--- src/rtl/fa_bist_pkg.sv ---
// Shared definitions for the full-adder BIST controller: FSM encoding,
// sweep geometry defaults and counter widths.
package fa_bist_pkg;

  localparam int SETTLE_DEF = 4;  // default dwell cycles per vector
  localparam int NVEC_DEF   = 8;  // exhaustive sweep of a 3-input adder
  localparam int IDX_W      = 3;
  localparam int ERR_W      = 4;
  localparam int DWELL_W    = 4;

  typedef enum logic [1:0] {
    IDLE  = 2'd0,
    APPLY = 2'd1,
    DONE  = 2'd2
  } state_e;

endpackage

--- src/rtl/fa_ref_model.sv ---
// Golden full-adder used to derive the expected sum and carry for the
// vector currently applied to the unit under test.
module fa_ref_model (
  input  logic A,
  input  logic B,
  input  logic C,
  output logic D_exp,
  output logic E_exp
);

  assign D_exp = A ^ B ^ C;
  assign E_exp = (A & B) | (A & C) | (B & C);

endmodule

--- src/rtl/fa_bist.sv ---
// Exhaustive full-adder BIST: sweeps all eight {A,B,C} vectors, holds each
// for SETTLE cycles, samples D/E on the last dwell cycle and reports result.
module fa_bist
  import fa_bist_pkg::*;
#(
  parameter int SETTLE = SETTLE_DEF,
  parameter int NVEC   = NVEC_DEF
) (
  input  logic             clk,
  input  logic             rst,
  input  logic             start,
  output logic             A,
  output logic             B,
  output logic             C,
  input  logic             D,
  input  logic             E,
  output logic             busy,
  output logic             done,
  output logic             pass,
  output logic [ERR_W-1:0] err_cnt,
  output logic [IDX_W-1:0] fail_vec
);

  if (SETTLE < 2 || SETTLE > 15) begin : g_bad_settle
    $error("fa_bist: SETTLE must lie in 2..15");
  end
  if (NVEC != (1 << IDX_W)) begin : g_bad_nvec
    $error("fa_bist: NVEC must equal 8");
  end

  localparam logic [DWELL_W-1:0] DWELL_LAST = DWELL_W'(SETTLE - 1);
  localparam logic [IDX_W-1:0]   IDX_LAST   = IDX_W'(NVEC - 1);

  state_e             state_q,    state_d;
  logic [IDX_W-1:0]   idx_q,      idx_d;
  logic [DWELL_W-1:0] dwell_q,    dwell_d;
  logic [IDX_W-1:0]   vec_q,      vec_d;
  logic               busy_q,     busy_d;
  logic               done_q,     done_d;
  logic               pass_q,     pass_d;
  logic [ERR_W-1:0]   err_cnt_q,  err_cnt_d;
  logic [IDX_W-1:0]   fail_vec_q, fail_vec_d;

  logic d_exp;
  logic e_exp;
  logic sample;
  logic mismatch;

  // Reference is fed from the registered vector, so it matches what the UUT sees.
  fa_ref_model u_ref (
    .A     (vec_q[2]),
    .B     (vec_q[1]),
    .C     (vec_q[0]),
    .D_exp (d_exp),
    .E_exp (e_exp)
  );

  assign sample   = (state_q == APPLY) && (dwell_q == DWELL_LAST);
  assign mismatch = (D != d_exp) || (E != e_exp);

  always_comb begin
    // NOTE: every _d starts from its _q (done from 0) so no branch leaves a
    // signal unassigned and no latch is inferred.
    state_d    = state_q;
    idx_d      = idx_q;
    dwell_d    = dwell_q;
    vec_d      = vec_q;
    busy_d     = busy_q;
    done_d     = 1'b0;
    pass_d     = pass_q;
    err_cnt_d  = err_cnt_q;
    fail_vec_d = fail_vec_q;

    unique case (state_q)
      IDLE: begin
        if (start) begin
          state_d    = APPLY;
          idx_d      = '0;
          dwell_d    = '0;
          vec_d      = '0;
          busy_d     = 1'b1;
          pass_d     = 1'b0;
          err_cnt_d  = '0;
          fail_vec_d = '0;
        end
      end

      APPLY: begin
        if (sample) begin
          if (mismatch) begin
            err_cnt_d = err_cnt_q + ERR_W'(1);
            if (err_cnt_q == '0) begin
              fail_vec_d = vec_q;
            end
          end
          dwell_d = '0;
          if (idx_q == IDX_LAST) begin
            // Pass must reflect the last vector's verdict, hence err_cnt_d.
            state_d = DONE;
            vec_d   = '0;
            busy_d  = 1'b0;
            done_d  = 1'b1;
            pass_d  = (err_cnt_d == '0);
          end else begin
            idx_d = idx_q + IDX_W'(1);
            vec_d = idx_q + IDX_W'(1);
          end
        end else begin
          dwell_d = dwell_q + DWELL_W'(1);
        end
      end

      DONE: begin
        state_d = IDLE;
      end

      default: begin
        state_d = IDLE;
      end
    endcase
  end

  always_ff @(posedge clk) begin
    // NOTE: non-blocking assignments so every flop samples pre-edge values.
    if (rst) begin
      state_q    <= IDLE;
      idx_q      <= '0;
      dwell_q    <= '0;
      vec_q      <= '0;
      busy_q     <= 1'b0;
      done_q     <= 1'b0;
      pass_q     <= 1'b0;
      err_cnt_q  <= '0;
      fail_vec_q <= '0;
    end else begin
      state_q    <= state_d;
      idx_q      <= idx_d;
      dwell_q    <= dwell_d;
      vec_q      <= vec_d;
      busy_q     <= busy_d;
      done_q     <= done_d;
      pass_q     <= pass_d;
      err_cnt_q  <= err_cnt_d;
      fail_vec_q <= fail_vec_d;
    end
  end

  assign A        = vec_q[2];
  assign B        = vec_q[1];
  assign C        = vec_q[0];
  assign busy     = busy_q;
  assign done     = done_q;
  assign pass     = pass_q;
  assign err_cnt  = err_cnt_q;
  assign fail_vec = fail_vec_q;

endmodule

--- config.mk ---
export PLATFORM = asap7
export DESIGN_NAME = fa_bist
export DESIGN_NICKNAME = d
export VERILOG_FILES = /design/src/rtl/fa_bist_pkg.sv /design/src/rtl/fa_ref_model.sv /design/src/rtl/fa_bist.sv
export SDC_FILE = /design/constraint.sdc
export NUM_CORES = 1
export LEC_CHECK = 0
export BUFFER_PORTS_ARGS = -buffer_cell BUFx2_ASAP7_75t_R
export CAP_MARGIN = 20
export CORE_UTILIZATION = 45
export CORNER = BC
export CTS_CLUSTER_SIZE = 8
export DETAILED_ROUTE_END_ITERATION = 16
export GPL_TIMING_DRIVEN = 0
export HOLD_SLACK_MARGIN = 3.0
export PLACE_DENSITY = 0.66
export SLEW_MARGIN = 25
export SYNTH_ARGS = -nofsm -noshare
export SYNTH_HDL_FRONTEND = slang
export SYNTH_SLANG_ARGS = --single-unit
--- constraint.sdc ---
# times in ps, capacitances in fF
create_clock -name clk -period 220 [get_ports clk]
set_input_delay 44 -clock clk [delete_from_list [all_inputs] [get_ports clk]]
set_output_delay 44 -clock clk [all_outputs]
set_load 2 [all_outputs]
# == After elaboration in Yosys (flattened, before gate mapping) ==
# Index checks and enable logic that the tools add are counted.
# op_classes
add_sub_neg,3
n_eq_ne,11
n_reduce_logical,13
muxes,32
bitwise_logic,9
# ops
cell,n
3-bit 2-to-1 mux,8
4-bit 2-to-1 mux,6
3-bit case mux with 2 select lines,3
4-bit case mux with 2 select lines,2
"4-bit by 1-bit adder with 4-bit output, second input constant",2
4-bit logical NOT,2
"2-bit != test, second input constant",4
4-bit AND reduction,2
1-bit 2-to-1 mux,7
2-bit 2-to-1 mux,3
3-bit AND reduction,2
5-bit AND reduction,1
"4-bit by 2-bit equality test with 1-bit output, second input constant",1
"2-bit by 1-bit != test with 1-bit output, second input constant",2
1-bit case mux with 2 select lines,2
2-bit case mux with 2 select lines,1
"3-bit by 1-bit adder with 3-bit output, second input constant",1
1-bit bitwise AND,3
"3-bit equality test, second input constant",1
3-bit OR reduction,1
"2-bit by 1-bit equality test with 1-bit output, second input constant",1
2-bit logical NOT,1
1-bit != test,2
1-bit inverter,2
other kinds (6),8
# totals
regBits,22
out_inout_bits,13
input_bits,5
elab_cells,77

# == Logic depth before layout (Yosys ltp) ==
# depth
depth_word,12
mapped_depth,7
mapped_depth_nobuf,6

# == Modules after synthesis ==
# From an unflattened synthesis, not the netlist that was laid out.
# hier_totals
hier_cells,140
area_unflattened_um2,18.006
# by_module_without_submodules
module,cells_each,area_each_um2,seq_area_each_um2,instances
fa_bist,137,17.656,6.415,1
fa_ref_model,3,0.350,0.000,1

# == Worst setup path after synthesis ==
# Ideal clock, no wire load.
# synth_timing
path_type,register to register
from,register dwell_q[0]
to,"register err_cnt_q[3], in the netlist err_cnt[3]"
setup_time_ps,15.3
path_slack_ps,38.8
period_less_slack_ps,181.2
required_ps,204.7
n_path_buf,0
arrival_time_ps,165.9
path_stages_with_launch,6
path_cell_list,DFFHQNx1 NOR2x2 AND3x2 AND3x1 AND5x1 AO221x2
# synth_via
elab_chain_cells,4
# synth_rtl
item,line,text
from (decl),fa_bist.sv:36,"logic [DWELL_W-1:0] dwell_q, dwell_d;"
from (signal assigned),fa_bist.sv:138,dwell_q <= dwell_d;
4-bit by 2-bit equality test with 1-bit output,fa_bist.sv:58,assign sample = (state_q == APPLY) && (dwell_q == DWELL_LAST);
1-bit logical AND,fa_bist.sv:58,
2-bit != test (no source line),-,
3-bit AND reduction (no source line),-,
to (signal assigned),fa_bist.sv:143,err_cnt_q <= err_cnt_d;
to (decl),fa_bist.sv:41,"logic [ERR_W-1:0] err_cnt_q, err_cnt_d;"
# No other way between the ends.
# A chain may end at the register's enable or synchronous reset.

# == Final worst setup path ==
# Ends and elaborated chain as after synthesis.

==> results.md <==
- Reg clk slew, reported paths: just over 30 ps
- Post-synthesis xor/xnor area fraction: 0.0338
- Worst-path maximum fanout: 8
- Hold path start: rst
- Status: complete, no violations
- Layout Utilization: 0.546
- Die area: between 70 and 80 um2
- Commonest non-fill, non-tap cell in the layout: DFFHQNx1
- Primary FF master, synth: DFFHQNx1
- Post-route DRC: 0
- WL M2: around 140 um
- Netlist cell types: 34
- Post-synthesis compound-gate area fraction: 0.226
- WHS Path Cells: 3
- Syn_area_per_cell: around 0.12 um2
- Synth Instances: 157
- Global route total overflow: 0
- Tcrit/Tclk final: 0.860
- Io pins: 18
- M3 Wirelength: about 160 um
- TritonCTS Buffers: 3
- Sequential cell area fraction in the yosys report: 0.338
- Largest net degree at the start of global routing: 14
- CP max stage delay: roughly 58 ps
- RR Endpoint: err_cnt[3]
- Cells on worst reg2reg path: 5
- Setup ws final: around 31 ps
- IO buf count: 16
- Critical path's slowest cell: DFFHQNx1
- P per Cell Area: approximately 13000 nW/um2
- Fin. max-slew vios: 0
- Antenna viol nets, final: 0
- Wire per inst: ~1.5 um
- Post-CTS Resized: 0
- Worst-Skew Late Latency: 37 ps
- CTS H-tree depth: 1
- Synthesis-stage register bit count: 22
- Most frequent cells in the layout: DFFHQNx1, BUFx2, INVx1
- Area Overhead vs Synth: 14.7%
- First-pass DRT Iterations: 2
- Die X: approximately 8.5 um
- Mapped cell area: between 15 and 20 um2
- CTS max path bufs: 2
- RSZ-0062 raised after global routing: false
- Hold Crit Class: primary input to flip-flop
- Placed cell area: about 22 um2
- Placed wire-length estimate: around 260 um
- Clock skew: 3.12 ps
- First-pass GRT wire length: approximately 570 um
- Final Hold Vio Count: 0
- Crit path DAT: roughly 220 ps
- Async S/R FF share, synth: 0
- Proportion of layout cells with a drive suffix above 1: 0.384
- # diodes: 0
- M4 WL: between 20 and 30 um
- Final WL: roughly 340 um
- Minimum clock period: approximately 190 ps
- Crit. End Element: flip-flop
- Largest family of logic cells by synthesized area: simple AND/OR/NAND/NOR gates
- Core Rows: 23
- Critical path class: flip-flop to flip-flop
- Slew Limit Headroom: 0.856
- Worst R2R Start: dwell_q[0]
- Initial Util: 0.476
- Hold endpoint: pass
- Adder-cell share of the synthesized area: 0
- Ys Warns: 1
- CP startpoint kind: flip-flop
- LEAKAGE: 13.9 nW
- Place WS: ~25 ps
- Design area: approximately 22 um2
- Tightest Pin Transition: ~46 ps
- Synth Net Count: around 160
- Via count: around 1400
- Vias in the first global route: roughly 1300
- Setup TNS: 0 ps
- GRT Util Overall: 0.0631
- Critical Path RT: about 250 ps
- CTS Root Cell: BUFx2
- CTS sink count: 22
- IR drop worst, VDD: around 3.9 mV
- Core Box Area: around 40 um2
- Highest clock rate: 5.29 GHz
- Number of buffers added for setup after CTS: 0
- Endpoints failing setup: 0
- Layout Nets: roughly 180
- Simple-Gate Fraction of Synth Area: 0.309
- Reg2Reg Setup Slack: around 31 ps
- Max-cap violations: 0
- Routed vias/inst: 6.29
- CP Cell Sequence: NOR2x2 > AND3x2 > AND3x1 > AND5x1 > AO221x2
- Placer Congestion: between 0.4 and 0.5
- CTS tree: done
- Die height: approximately 8.5 um
- CTS Hold Bufs: 0
- Iter 0 DRT Violations: 15
## cell families (layout without fill, tap and decap cells)
family | after synthesis | after routing
AOI/OAI and AO/OA | 39 | 39
xor gates and xnor gates | 4 | 4
buffers and inverters | 30 | 50
DFF | 22 | 22
and+or+nand+nor | 62 | 62
## power by group
part | internal, mW | total (mW) | switching [mW] | leakage, nW
clock | 0.0214 | 0.0724 | 0.0510 | 0.179
combinational | 0.0230 | 0.0512 | 0.0282 | 10.1
sequential | 0.154 | 0.158 | 0.00387 | 3.61
## per-layer routing
layer | global-route usage | share of wire | up-vias
M6 | 0 | 0 | 0
M1 | - | - | 576
M5 | 0.0263 | 0.041 | 0
M3 | 0.120 | 0.48 | 65
M2 | 0.144 | 0.40 | 747
M4 | 0.0179 | 0.079 | 14
M7 | 0 | 0 | -
## metrics by stage
| step | total power, mW | hold slack, ps | std cells |
|---|---|---|---|
| final | 0.281 | 31.3 | 223 |
| after global routing | 0.288 | 30.8 | 223 |
| after CTS | 0.283 | 30.7 | 223 |
| after detailed placement | 0.215 | 44.5 | 219 |
| after global placement | 0.214 | 43.2 | 219 |
| after floorplan | 0.206 | 42.0 | 157 |
## critical path: cells and delay by family, from the launching register on
kind | cells | cell delay [ps]
AO/OA/AOI/OAI | 1 | 17
flip-flops | 1 | 58
AND/OR/NAND/NOR | 4 | 108
## cells in the mapped netlist, types with 2 or more instances
| cell | number | area share |
|---|---|---|
| OR2x2 | 4 | 0.018 |
| BUFx6f | 2 | 0.015 |
| INVx1 | 19 | 0.044 |
| NAND2x1 | 6 | 0.028 |
| AO32x1 | 2 | 0.012 |
| OR3x1 | 17 | 0.078 |
| OAI21x1 | 6 | 0.037 |
| AO21x1 | 10 | 0.046 |
| AOI21x1 | 4 | 0.025 |
| XNOR2x2 | 4 | 0.034 |
| BUFx2 | 2 | 0.0077 |
| AND2x2 | 8 | 0.037 |
| DFFHQNx1 | 22 | 0.34 |
| NAND3x1 | 2 | 0.017 |
| OR4x1 | 3 | 0.016 |
| OA21x2 | 11 | 0.059 |
| BUFx3 | 2 | 0.0092 |
| INVx2 | 4 | 0.012 |
| AND3x1 | 10 | 0.046 |
| NOR2x1 | 5 | 0.023 |
## sequential cells by signal (all words and copies together) (netlist names)
signal / cells
dwell_q: 4
err_cnt: 4
idx_q: 3
done: 1
pass: 1
fail_vec: 3
state_q: 2
busy: 1
vec_q: 3
## worst max-delay path by stage
stage,start,cells after the start,to,slack (ps)
final,dwell_q[0],5,err_cnt[3],31
after global routing,state_q[0],6,pass,25
after CTS,state_q[0],6,pass,31
after detailed placement,E,7,err_cnt[3],25
after global placement,E,7,err_cnt[3],26
after floorplan,dwell_q[0],5,err_cnt[3],39
## layout make-up
type                    instances  area [um2]
plain buffers                   6       0.612
multi-input cells             105        10.8
clock buffers                   3       0.219
repair buffers                 16        1.17
flip-flops and latches         22        6.42
clock inverters                 1      0.0729
well taps                      46        1.34
fillers                       230        18.1
inverters                      24        1.18
Note: power is estimated with default switching activity, not from simulation.
